<file path="src/rtl/frame_stack_if.sv">
// Push/pop strobes, push data and stack status
// shared by the recursion controller and frame_stack.
interface frame_stack_if #(
  parameter int WIDTH = 16,
  parameter int AW    = 6
);
  logic             push;
  logic             pop;
  logic [1:0]       pushSrc;
  logic [WIDTH-1:0] nIn;
  logic [WIDTH-1:0] resIn;
  logic             flagIn;
  logic [WIDTH-1:0] dataOut;
  logic             empty;
  logic             full;
  logic [AW:0]      count;
  logic             overflow;
  logic             underflow;
  logic [AW:0]      peak;

  modport master (
    output push, pop, pushSrc,
    output nIn, resIn, flagIn,
    input  dataOut, empty, full, count,
    input  overflow, underflow, peak
  );

  modport slave (
    input  push, pop, pushSrc,
    input  nIn, resIn, flagIn,
    output dataOut, empty, full, count,
    output overflow, underflow, peak
  );
endinterface

</file>
<file path="src/rtl/frame_stack.sv">
// LIFO word stack for recursion frames with
// zero-latency top read and sticky debug status.
module frame_stack #(
  parameter int WIDTH = 16,
  parameter int DEPTH = 48,
  parameter int AW    = 6
) (
  input logic         clk,
  input logic         rst,
  frame_stack_if.slave bus
);
  logic [WIDTH-1:0] mem [DEPTH];
  logic [AW:0]      cnt, cntNext, pk;
  logic             ovf, unf, ovfSet, unfSet;
  logic             wrEn, isEmpty, isFull;
  logic [AW-1:0]    wrIdx, topIdx;
  logic [WIDTH-1:0] word;

  assign isEmpty = (cnt == '0);
  assign isFull  = (cnt == (AW+1)'(DEPTH));
  assign topIdx  = AW'(cnt - 1'b1);

  always_comb begin
    word = '0;
    unique case (bus.pushSrc)
      2'd0: word = {{(WIDTH-1){1'b0}}, bus.flagIn};
      2'd1: word = bus.nIn;
      2'd2: word = bus.resIn;
      default: word = '0;
    endcase
  end

  always_comb begin
    cntNext = cnt;
    wrEn    = 1'b0;
    wrIdx   = AW'(cnt);
    ovfSet  = 1'b0;
    unfSet  = 1'b0;
    unique case ({bus.push, bus.pop})
      2'b10: begin
        if (isFull) ovfSet = 1'b1;
        else begin
          wrEn    = 1'b1;
          cntNext = cnt + 1'b1;
        end
      end
      2'b01: begin
        if (isEmpty) unfSet = 1'b1;
        else cntNext = cnt - 1'b1;
      end
      2'b11: begin
        // simultaneous push/pop on an empty stack is a plain push
        wrEn = 1'b1;
        if (isEmpty) cntNext = cnt + 1'b1;
        else wrIdx = topIdx;
      end
      default: ;
    endcase
  end

  always_ff @(posedge clk) begin
    if (wrEn && !rst) mem[wrIdx] <= word;
  end

  always_ff @(posedge clk) begin
    if (rst) begin
      cnt <= '0;
      pk  <= '0;
      ovf <= 1'b0;
      unf <= 1'b0;
    end else begin
      cnt <= cntNext;
      if (cntNext > pk) pk <= cntNext;
      if (ovfSet) ovf <= 1'b1;
      if (unfSet) unf <= 1'b1;
    end
  end

  assign bus.dataOut   = isEmpty ? '0 : mem[topIdx];
  assign bus.empty     = isEmpty;
  assign bus.full      = isFull;
  assign bus.count     = cnt;
  assign bus.overflow  = ovf;
  assign bus.underflow = unf;
  assign bus.peak      = pk;
endmodule

</file>
<file path="src/flat_wrapper.sv">
// flat-port wrapper written by rule: the top's interface ports become plain ports
module frame_stack_flat 
#(
  parameter int WIDTH = 16,
  parameter int DEPTH = 48,
  parameter int AW    = 6
)
  (clk, rst, bus_push, bus_pop, bus_pushSrc, bus_nIn, bus_resIn, bus_flagIn, bus_dataOut, bus_empty, bus_full, bus_count, bus_overflow, bus_underflow, bus_peak);
  frame_stack_if #(.WIDTH(WIDTH), .AW(AW)) bus_i ();
  input logic clk;
  input logic rst;
  input wire logic [$bits(bus_i.push)-1:0] bus_push;
  input wire logic [$bits(bus_i.pop)-1:0] bus_pop;
  input wire logic [$bits(bus_i.pushSrc)-1:0] bus_pushSrc;
  input wire logic [$bits(bus_i.nIn)-1:0] bus_nIn;
  input wire logic [$bits(bus_i.resIn)-1:0] bus_resIn;
  input wire logic [$bits(bus_i.flagIn)-1:0] bus_flagIn;
  output wire logic [$bits(bus_i.dataOut)-1:0] bus_dataOut;
  output wire logic [$bits(bus_i.empty)-1:0] bus_empty;
  output wire logic [$bits(bus_i.full)-1:0] bus_full;
  output wire logic [$bits(bus_i.count)-1:0] bus_count;
  output wire logic [$bits(bus_i.overflow)-1:0] bus_overflow;
  output wire logic [$bits(bus_i.underflow)-1:0] bus_underflow;
  output wire logic [$bits(bus_i.peak)-1:0] bus_peak;
  assign bus_i.push = bus_push;
  assign bus_i.pop = bus_pop;
  assign bus_i.pushSrc = bus_pushSrc;
  assign bus_i.nIn = bus_nIn;
  assign bus_i.resIn = bus_resIn;
  assign bus_i.flagIn = bus_flagIn;
  assign bus_dataOut = bus_i.dataOut;
  assign bus_empty = bus_i.empty;
  assign bus_full = bus_i.full;
  assign bus_count = bus_i.count;
  assign bus_overflow = bus_i.overflow;
  assign bus_underflow = bus_i.underflow;
  assign bus_peak = bus_i.peak;
  frame_stack #(.WIDTH(WIDTH), .DEPTH(DEPTH), .AW(AW)) u_core (.clk(clk), .rst(rst), .bus(bus_i));
endmodule
</file>
<file path="config.mk">
export PLATFORM = asap7
export DESIGN_NAME = frame_stack_flat
export DESIGN_NICKNAME = d
export VERILOG_FILES = /design/src/rtl/frame_stack_if.sv /design/src/rtl/frame_stack.sv /design/src/flat_wrapper.sv
export SDC_FILE = /design/constraint.sdc
export NUM_CORES = 1
export LEC_CHECK = 0
export ABC_AREA = 1
export BUFFER_PORTS_ARGS = -buffer_cell BUFx3_ASAP7_75t_R
export CORE_ASPECT_RATIO = 0.8
export CORE_MARGIN = 0.5
export CORE_UTILIZATION = 60
export CORNER = BC
export CTS_CLUSTER_DIAMETER = 8
export DETAILED_ROUTE_END_ITERATION = 10
export PLACE_DENSITY = 0.88
export SYNTH_ARGS = -nofsm -noshare
export SYNTH_HDL_FRONTEND = slang
export SYNTH_SLANG_ARGS = --single-unit
</file>
<file path="constraint.sdc">
# times in ps, capacitances in fF
create_clock -name clk -period 440 [get_ports clk]
set_input_delay 66 -clock clk [delete_from_list [all_inputs] [get_ports clk]]
set_output_delay 66 -clock clk [all_outputs]
set_load 0.5 [all_outputs]
</file>
-- Word level (Yosys, flattened, before mapping)
Memories as Yosys holds them, arrays and structs flattened.
Index checks and enable logic that the tools add are counted.
- memories: 1
- flip-flop bits (word level): 16
- bits in writable memories: 768
- input bits: 39
- output and inout port bits: 34
- magnitude comparators: 1
- add/sub/neg operators: 2
- multiplexer cells: 16
- reductions and logical operators: 4
- eq/ne operators: 6
- memory list (name ; depth ; width ; rd ports ; clocked after memory_dff ; write ports ; RTL line ; source):
    u_core.mem ; 48 ; 16 ; 1 ; 0 ; 1 ; frame_stack.sv:12 ; logic [WIDTH-1:0] mem [DEPTH];
- operator list (operator ; count):
    one-hot mux 16 bit (3 select lines) ; 1
    two-way mux 7 bit ; 3
    one-hot mux 7 bit (3 select lines) ; 1
    two-way mux 16 bit ; 1
    two-way mux 6 bit ; 2
    adder 7 x 1 -> 7 bit (second input constant) ; 1
    == test 7 x 6 -> 1 bit (second input constant) ; 1
    > comparator 7 bit ; 1
    zero test 7 bit ; 1
    two-way mux 1 bit ; 7
    subtractor 7 x 1 -> 7 bit (second input constant) ; 1
    == test 2 bit (second input constant) ; 3
    == test 2 x 1 -> 1 bit (second input constant) ; 2
    zero test 2 bit ; 1
    one-hot mux 1 bit (2 select lines) ; 1
    logical AND 1 bit ; 1
    zero test 1 bit ; 1

-- Logic depth before layout (Yosys ltp)
Gate-level depths: netlist of the first run.
- depth after elaboration: 6
- mapped depth: 15
- mapped depth without buffers: 14

-- Worst setup path before layout of the first run
Ideal clock, no wire load.
- kind: reg-to-output
- from: reg u_core.cnt[1], in the netlist u_core.bus.count[1]
- to: out bus_dataOut[2]
- data arrival time: 262.8 ps
- cell stages (with the launch flop): 12
- setup slack: 111.2 ps
- path through: DFFHQNx1 -> BUFx3 -> AND2x2 -> NOR2x1 -> BUFx2 -> BUFx2 -> BUFx2 -> AOI22x1 -> OA211x2 -> OAI21x1 -> OAI21x1 -> OAI21x1
- word-level cells in the longest chain between the ends: 3
- ends and longest elaborated chain (item ; RTL line ; source):
    from (decl) ; frame_stack.sv:13 ; logic [AW:0] cnt, cntNext, pk;
    from (signal assigned) ; frame_stack.sv:72 ; cnt <= cntNext;
    subtractor 7 x 1 -> 7 bit ; frame_stack.sv:21 ; assign topIdx = AW'(cnt - 1'b1);
    memory (48 x 16 bit) ; -- ;
    two-way mux 16 bit * ; frame_stack.sv:79 ; assign bus.dataOut = isEmpty ? '0 : mem[topIdx];
    to (decl) ; flat_wrapper.sv:18 ; output wire logic [$bits(bus_i.dataOut)-1:0] bus_dataOut;
Every way passes the cells marked *; elsewhere a longest branch is shown, timed or not.

-- Worst setup path in the final report of the first run
- from: reg u_core.cnt[1], in the netlist u_core.bus.count[1]
- to: out bus_dataOut[4]
Same word-level chain as after synthesis.

==> results of run 1 <==
==> cells in the final DEF, fill, tap and decap left out, types with 7 or more instances in the layout <==
cell type  netlist  routed
OA211x2         72      72
BUFx6f           1      22
OAI21x1         65      65
XOR2x2           7       7
OA22x2          97      97
AO221x1         44      44
BUFx3           41     170
NAND2x2          8      10
NAND2x1        322     320
AND3x1          26      26
AO32x1          12      12
BUFx8            0       9
DFFHQNx1       784     784
AOI21x1         25      25
AND2x2          38      38
BUFx2          314       7
OR2x2            7       7
OA21x2         357     357
NOR2x1         608     606
AOI22x1         50      50
NOR2x2          17      19
INVx1          192     183
INVx2           11      13
AO22x1         130     128
OAI22x1         31      31
INVx5            0       7
BUFx16f          0      39
AO21x1         655     651
==> flip-flops by register name, indices dropped and copies added, names as in the netlist <==
register              cells
u_core.bus.peak           7
u_core.bus.overflow       1
u_core.bus.count          7
u_core.mem              768
u_core.bus.underflow      1
==> worst reg2reg max path, delay by kind of cell, from the launching register on <==
| family | cells | stage delay (ps) |
|---|---|---|
| compound gates | 2 | 44 |
| flops | 1 | 45 |
| simple gates | 8 | 271 |
| buf+inv | 2 | 39 |
==> final cells by class <==
cell class | instances | area (sq um) | area share (%)
multi-input cells | 2610 | 262.0 | 47.81
repair buffers | 214 | 22.42 | 4.092
inverters | 205 | 9.579 | 1.748
clock buffers | 55 | 15.43 | 2.815
clock inverters | 15 | 2.872 | 0.5241
flip-flops and latches | 784 | 228.6 | 41.72
well taps | 243 | 7.086 | 1.293
==> metrics by stage <==
stage	cell area, sq um	setup slack (ps)
after floorplan	526.3	111.2
after global placement	524.2	50.01
after detailed placement	524.2	44.99
after CTS	543.8	0.3748
after global routing	548.0	-15.25
final	548.0	-21.88
==> per-layer routing <==
layer | vias up | global-route usage [%] | part of all wire, %
M1 | 13237 | - | -
M5 | 20 | 1.794 | 1.7
M4 | 269 | 6.134 | 19
M2 | 19847 | 39.19 | 33
M3 | 3492 | 30.11 | 46
M7 | - | 0 | 0
M6 | 0 | 0 | 0.22
==> power by group through the flow <==
stage	Combinational, mW	Sequential [mW]	Clock, mW
final	3.11	4.23	2.01
after CTS	3.00	4.23	2.00
after detailed placement	2.97	4.33	0
after global placement	2.95	4.33	0
after global routing	3.18	4.26	2.07
after floorplan	2.50	4.28	0
==> kinds of logic after synthesis <==
| kind of cell | synth area share [%] |
|---|---|
| compound gates | 31.47 |
| xor+xnor | 0.2133 |
| fa+ha+maj | 0.02493 |
| buf+inv | 6.850 |
| flops | 43.43 |
| simple gates | 18.00 |
==> worst max-delay path by stage <==
stage	slack, ps	start	end
2_1_floorplan	111	u_core.bus.count[1]	bus_dataOut[2]
3_3_place_gp	50	u_core.bus.count[0]	bus_dataOut[8]
3_5_place_dp	45	u_core.bus.count[1]	u_core.mem[17][15]
4_1_cts	0.4	u_core.bus.count[0]	bus_dataOut[13]
5_1_grt	-15	u_core.bus.count[1]	bus_dataOut[4]
6_report	-22	u_core.bus.count[1]	bus_dataOut[4]
==> timing repair <==
item | in CTS | in global routing
gates cloned | 0 | 5
hold buffers | 1 | 0
pin swaps | 5 | 16
setup endpoints to repair | 16 | 16
setup buffers | 9 | 24
hold endpoints to repair | 2 | 0
gates resized for setup | 18 | 36
==> flow_summary.ini, run 1 <==
[route]
drc = 0
drt_first_pass_iters = 4
dr_total_vias = 36865
m2_length_um = 4230
routedWlPerCell_um = 3.103
drt_iter0_markers = 937
via_per_inst = 8.935
drtAntennaViolNets = 0
wl_m4_um = 2495
wl_m3_um = 5832
wl_um = 12800

[setup_path]
cp-start-kind = flip-flop
r2r_cells = 12
worst-setup-path-type = flip-flop to output pin
crit_slowest_cell = OA211x2
cpMostUsedCell = BUFx3
slowest_delay_ps = 63
reg2reg_slack_ps = 29
path_depth = 10
r2r-end = u_core.mem[17][15]
critPathTopFamily = compound AO/OA/AOI/OAI gates
path_buf_inv = 3
path_max_fanout = 80
worstPathCellList = BUFx3 -> NAND2x2 -> XOR2x2 -> BUFx16f -> OA211x2 -> AOI211x1 -> NOR2x1 -> AO21x2 -> OAI21x1 -> BUFx3
crit_required_ps = 374
r2r_start = u_core.bus.count[1]
cp.arrival_ps = 396
worst_setup_path_end_kind = output pin

[timing]
finalClockSkew_ps = 9.254
report.final.slew_viol_count = 0
tightest_slew_ps = 180.9
hold_viol_final = 0
setup_ws_ps = -21.88
fmax_mhz = 2165
setup_viol = 8
post-route-min-period_ps = 461.9
slew_headroom_pct = 43.46
grt_setup_unrepaired = yes
fin_setup_tns_ps = -79.03
hold_ws_ps = 12.18
finalCritPeriodShare_pct = 105.0

[floorplanning]
fp-row-count = 97
die-area_sq_um = 937.8
fp.dieH_um = 27.49
start_util_pct = 60.81
dieWidth_um = 34.11
io_pins = 73
core-area_sq_um = 865.5

[synth]
syn_nets = 3996
synth.area.top_cells = DFFHQNx1 43%, AO21x1 11%, NOR2x1 10%
yosysWarnings = 1
seq_area_frac_synth_pct = 43.43
synthTopCellsByCount = 784 x DFFHQNx1, 655 x AO21x1, 608 x NOR2x1
synth_top_cell_by_area = DFFHQNx1
synthArstFlopShare_pct = 0
synth_cell_types = 38
yosys.area.top_type_share_pct = 43.43
netlist_area_sq_um = 526.3
synth_ff_type = DFFHQNx1
synth_seq_cells = 784
postSynthCellCount = 3957
avgSynthCellArea_sq_um = 0.1330
post-synth-top-count-cell = DFFHQNx1

[pwr]
p_switching_mw = 2.939
powerDensity_nw_per_um2 = 17080
ir_drop_mv = 7.176
power_frac_clock_pct = 21.5
p_total_mw = 9.359
leakagePower_nw = 350.7
p_int_mw = 6.420
power_frac_comb_pct = 33.2
pwr-share-seq_pct = 45.2
swShare_pct = 31.40

[run_status]
violations = negative setup slack
status = finished with violations

[clock_tree]
tritoncts = done
cts_sinks = 784
root_buffer = BUFx8
cts.path.max_buffers = 3
cts_buffers = 39
cts_max_level = 2
clkLatencyLatePin_ps = 76
clk_pin_slew_ps = 16

[final_layout]
finish.utilization_pct = 63.31
syn_to_final_growth_pct = 4.114
antenna_cells = 0
finish.net_count = 3893
fin_cells = 4126
nFillCells = 3960
drive_gt1_share_pct = 23.90

[job]
maxCapViolations = 0

[place]
dp_cells = 4017
place.gp.congestion = 0.6120
io_buffers = 72
hpwl_um = 7953

[min_path]
min_path_cells = 3
hold_end = u_core.bus.count[4]
min_from = rst
worstHoldPathType = input port to flip-flop

[global_route]
grt_pass1_vias = 31589
grt_usage_pct = 15.71
grt_max_degree = 81
overflow = 0
grt_pass1_wl_um = 18450
Note: power is estimated with default switching activity, not from simulation.
==> run 2, diff against run 1 <==
- CORE_ASPECT_RATIO: 0.8 -> default
- CORE_UTILIZATION: 60 -> 63
- PLACE_DENSITY: 0.88 -> 0.91
==> flow_summary.ini, run 2 (synthesis gave the netlist of run 1 again) <==
[run_status]
status = finished with violations
violations = negative setup slack

[setup_path]
crit_path_end = bus_dataOut[4]
critPathLaunch = u_core.bus.count[0]
slowest_delay_ps = 68
reg2reg_slack_ps = 28
r2r-end = u_core.mem[25][15]
path_max_fanout = 80
crit_slowest_cell = OA211x2
worst_setup_path_end_kind = output pin
crit_required_ps = 374
cp-start-kind = flip-flop
r2r_start = u_core.bus.count[0]
worst-setup-path-type = flip-flop to output pin
worstPathCellList = NAND2x2 -> XOR2x2 -> BUFx16f -> OA211x2 -> AOI211x1 -> NOR2x1 -> AO21x1 -> OAI21x1 -> BUFx3
r2r_cells = 10
cp.arrival_ps = 430

[timing]
fin_setup_tns_ps = -314.7
setup_ws_ps = -56.00
setup_viol = 16
fmax_mhz = 2016
post-route-min-period_ps = 496.0
hold_viol_final = 0
grt_setup_unrepaired = yes
report.final.slew_viol_count = 0
finalCritPeriodShare_pct = 112.7
tightest_slew_ps = 180.1
finalClockSkew_ps = 10.99
slew_headroom_pct = 43.72

[route]
routedWlPerCell_um = 2.985
drtAntennaViolNets = 0
via_per_inst = 8.769
dr_total_vias = 36261
m2_length_um = 3982
wl_m4_um = 2284
drc = 0
drt_first_pass_iters = 4
wl_m3_um = 5809
wl_um = 12340
drt_iter0_markers = 1004

[pwr]
power_frac_clock_pct = 22.6
p_total_mw = 9.404
powerDensity_nw_per_um2 = 17170
pwr-share-seq_pct = 45.1
leakagePower_nw = 349.8
power_frac_comb_pct = 32.4
p_switching_mw = 2.905
ir_drop_mv = 7.325
p_int_mw = 6.498
swShare_pct = 30.90

[final_layout]
finish.utilization_pct = 66.35
syn_to_final_growth_pct = 4.036
drive_gt1_share_pct = 23.60
top_register = u_core.mem
largest_reg_flops = 768
antenna_cells = 0
final_cell_area_sq_um = 547.6
final_cell_mix = 781 x DFFHQNx1, 655 x AO21x1, 606 x NOR2x1
mostFrequentLayoutCell = DFFHQNx1
nFillCells = 3651
finish.net_count = 3875

[floorplanning]
fp-row-count = 106
core-area_sq_um = 825.3
die-area_sq_um = 894.2
dieWidth_um = 29.90
fp.dieH_um = 29.90
start_util_pct = 63.78
io_pins = 73

[global_route]
overflow = 0
grt_pass1_wl_um = 18130
grt_usage_pct = 16.13
grt_pass1_vias = 31631
grt_max_degree = 81

[clock_tree]
cts.path.max_buffers = 3
clk_pin_slew_ps = 18
tritoncts = done
root_buffer = BUFx8
cts_max_level = 2
cts_buffers = 42
clkLatencyLatePin_ps = 78
cts_sinks = 784

[place]
io_buffers = 72
hpwl_um = 7647
place_ws_ps = 34.47
placed_cell_area_sq_um = 523.9
place.gp.congestion = 0.6064

[job]
maxCapViolations = 0

[min_path]
worstHoldPathType = input port to flip-flop
-- run 2: cell count changes in the layout (fill, tap and decap cells not counted), moves of 4 or more --
cell and change:
BUFx8 -4, BUFx4f +9, BUFx3 -19, INVx5 -4, AO21x1 +4, AO21x2 -4
-- run 2: how the worst min path moves through the flow --
stage                            start                  end  slack [ps]  depth (start not counted)
floorplan             u_core.mem[0][0]     u_core.mem[0][0]          43                          2
global placement    u_core.mem[16][11]   u_core.mem[16][11]          43                          2
detailed placement   u_core.mem[8][11]    u_core.mem[8][11]          44                          2
CTS                                rst  u_core.bus.count[4]          10                          3
global route                       rst  u_core.bus.count[4]          10                          3
finish                             rst  u_core.bus.count[4]          15                          3
-- run 2: power groups by stage --
stage / clock, mW / sequential, mW / combinational, mW
final: 2.12 / 4.24 / 3.04
after CTS: 2.10 / 4.24 / 2.96
after global placement: 0 / 4.33 / 2.91
after global routing: 2.18 / 4.26 / 3.13
after detailed placement: 0 / 4.33 / 2.94
after floorplan: 0 / 4.28 / 2.50
-- run 2: what timing repair did --
item                       in CTS  in global routing
hold endpoints to repair        1                  0
setup buffers                   3                 18
setup endpoints to repair      16                 15
resized for setup              30                 39
pin swaps                       1                 17
hold buffers                    1                  0
gates cloned                    0                  1
-- run 2: final cells by class --
class | instances | area [sq um] | area share [%]
Clock buffer | 65 | 17.25 | 3.150
Timing Repair Buffer | 193 | 20.27 | 3.701
Clock inverter | 12 | 2.172 | 0.3967
Inverter | 205 | 9.550 | 1.744
Sequential cell | 784 | 228.7 | 41.76
Multi-Input combinational cell | 2610 | 261.9 | 47.83
Tap cell | 266 | 7.757 | 1.417
-- run 2: metal layers --
metal  global-route usage [%]  vias up  part of all wire (%)
M2                      38.97    19499                    32
M1                          -    13205                     -
M5                      2.296       12                   2.0
M6                          0        2                 0.097
M3                      31.92     3298                    47
M4                      5.596      245                    19
M7                          0        -                0.0081
-- run 2: critical path: cells and delay by family (launching register included) --
family                 cells  cell delay (ps)
AO/OA/AOI/OAI              4              122
XOR/XNOR                   1               35
buffers and inverters      2               38
flip-flops                 1               60
AND/OR/NAND/NOR            2               43
-- run 2: metrics by stage --
stage | hold slack, ps | std cells
6_report | 15.19 | 4135
5_1_grt | 10.36 | 4135
4_1_cts | 9.521 | 4116
3_5_place_dp | 43.57 | 4035
3_3_place_gp | 43.41 | 4035
2_1_floorplan | 42.78 | 3957
==> run 3, diff against run 2 <==
- TNS_END_PERCENT: default -> 30
==> flow_summary.ini, run 3 (synthesis gave the netlist of run 1 again) <==
[run_status]
status = finished with violations
violations = negative setup slack

[route]
drt_first_pass_iters = 4
dr_total_vias = 36459
wl_m3_um = 5831
wl_um = 12360
drt_iter0_markers = 986
drtAntennaViolNets = 0
via_per_inst = 8.817
top_layer = M6
routedWlPerCell_um = 2.989
wl_m4_um = 2269
drc = 0
m2_length_um = 4000

[global_route]
overflow = 0
grt_usage_pct = 16.13
grt_pass1_vias = 31631
grt_pass1_wl_um = 18130
grt_max_degree = 81

[setup_path]
critPathTopFamily = compound AO/OA/AOI/OAI gates
path_max_fanout = 80
cp.arrival_ps = 431
worst_setup_path_end_kind = output pin
critPathLaunch = u_core.bus.count[0]
path_buf_inv = 2
r2r_start = u_core.bus.count[0]
r2r-end = u_core.mem[17][9]
reg2reg_slack_ps = 28
crit_path_end = bus_dataOut[4]
path_depth = 9
crit_required_ps = 374
crit_slowest_cell = OA211x2
r2r_cells = 10
cp-start-kind = flip-flop
worstPathCellList = NAND2x2 -> XOR2x2 -> BUFx16f -> OA211x2 -> AOI211x1 -> NOR2x1 -> AO21x1 -> OAI21x1 -> BUFx3
slowest_delay_ps = 69
worst-setup-path-type = flip-flop to output pin

[timing]
setup_ws_ps = -56.92
finalCritPeriodShare_pct = 112.9
report.final.slew_viol_count = 0
finalClockSkew_ps = 10.58
post-route-min-period_ps = 496.9
slew_headroom_pct = 43.99
grt_setup_unrepaired = yes
fmax_mhz = 2012
hold_viol_final = 0
tightest_slew_ps = 179.2
fin_setup_tns_ps = -331.2
setup_viol = 16

[floorplanning]
core-area_sq_um = 825.3
io_pins = 73
fp.dieH_um = 29.90
die-area_sq_um = 894.2
dieWidth_um = 29.90
start_util_pct = 63.78
fp-row-count = 106

[clock_tree]
clkLatencyLatePin_ps = 79
root_buffer = BUFx8
cts_max_level = 2
cts_buffers = 42
cts.path.max_buffers = 3
cts_sinks = 784
clk_pin_slew_ps = 18
tritoncts = done

[final_layout]
drive_gt1_share_pct = 23.57
finish.utilization_pct = 66.34
top_register = u_core.mem
largest_reg_flops = 768
multi_input_area_sq_um = 261.9
antenna_cells = 0
syn_to_final_growth_pct = 4.017
regArea_sq_um = 228.7
nFillCells = 3654
mostFrequentLayoutCell = DFFHQNx1
finish.net_count = 3875
final_cell_mix = 781 x DFFHQNx1, 655 x AO21x1, 606 x NOR2x1

[place]
io_buffers = 72
hpwl_um = 7647
place.gp.congestion = 0.6064

[min_path]
worstHoldPathType = input port to flip-flop
min_from = rst

[pwr]
powerDensity_nw_per_um2 = 17180
ir_drop_mv = 7.352
leakagePower_nw = 349.7

[job]
maxCapViolations = 0
[run 3: cell types whose count changed in the layout (fill, tap and decap cells not counted)]
cell	change
INVx1	+1
BUFx10	-1
BUFx4f	-1
INVx2	-1
BUFx6f	+1
BUFx3	+1
[run 3: worst reg2reg max path: stages (launching register included)]
cell,delay (ps)
DFFHQNx2,59
NAND2x2,29
NOR2x2,26
NAND2x1,28
NAND2x1,16
AND2x2,19
AO21x1,28
NAND3x1,65
NOR2x2,80
NOR2x1,30
AO21x1,15
[run 3: layout make-up]
| type | count | area share (%) |
|---|---|---|
| Clock inverter | 12 | 0.3968 |
| Timing Repair Buffer | 193 | 3.686 |
| Tap cell | 266 | 1.417 |
| Multi-Input combinational cell | 2610 | 47.84 |
| Inverter | 205 | 1.742 |
| Clock buffer | 65 | 3.150 |
| Sequential cell | 784 | 41.77 |
[run 3: metrics by stage]
stage	setup WS, ps	hold WS, ps	std cells	power, mW	instance area (sq um)
global placement	40.59	43.41	4035	7.239	523.9
finish	-56.92	14.20	4135	9.405	547.5
global route	-38.48	10.36	4135	9.565	547.5
floorplan	111.2	42.78	3957	6.779	526.3
CTS	0.2685	9.521	4116	9.306	544.5
detailed placement	34.47	43.57	4035	7.273	523.9
[run 3: report_power, final]
part | switching, mW | internal (mW) | total, mW
logic | 1.45 | 1.59 | 3.04
registers | 0.449 | 3.79 | 4.24
clock network | 1.00 | 1.12 | 2.12
[run 3: timing repair]
action / 4_1_cts / 5_1_grt
endpoints found under the setup margin: 16 / 15
setup buffers: 3 / 18
pin swaps: 1 / 16
gates cloned: 0 / 1
resized for setup: 30 / 35
hold buffers: 1 / 0
hold endpoints to repair: 1 / 0
[run 3: metal layers]
layer  up-vias  GRT usage, %
M6           0             0
M3        3338         31.92
M4         242         5.596
M7           -             0
M1       13205             -
M2       19668         38.97
M5           6         2.296
[run 3: worst min-delay path by stage]
stage,end,slack [ps],cells after the start
6_report,u_core.bus.count[4],14,3
4_1_cts,u_core.bus.count[4],10,3
3_5_place_dp,u_core.mem[8][11],44,2
3_3_place_gp,u_core.mem[16][11],43,2
2_1_floorplan,u_core.mem[0][0],43,2
5_1_grt,u_core.bus.count[4],10,3
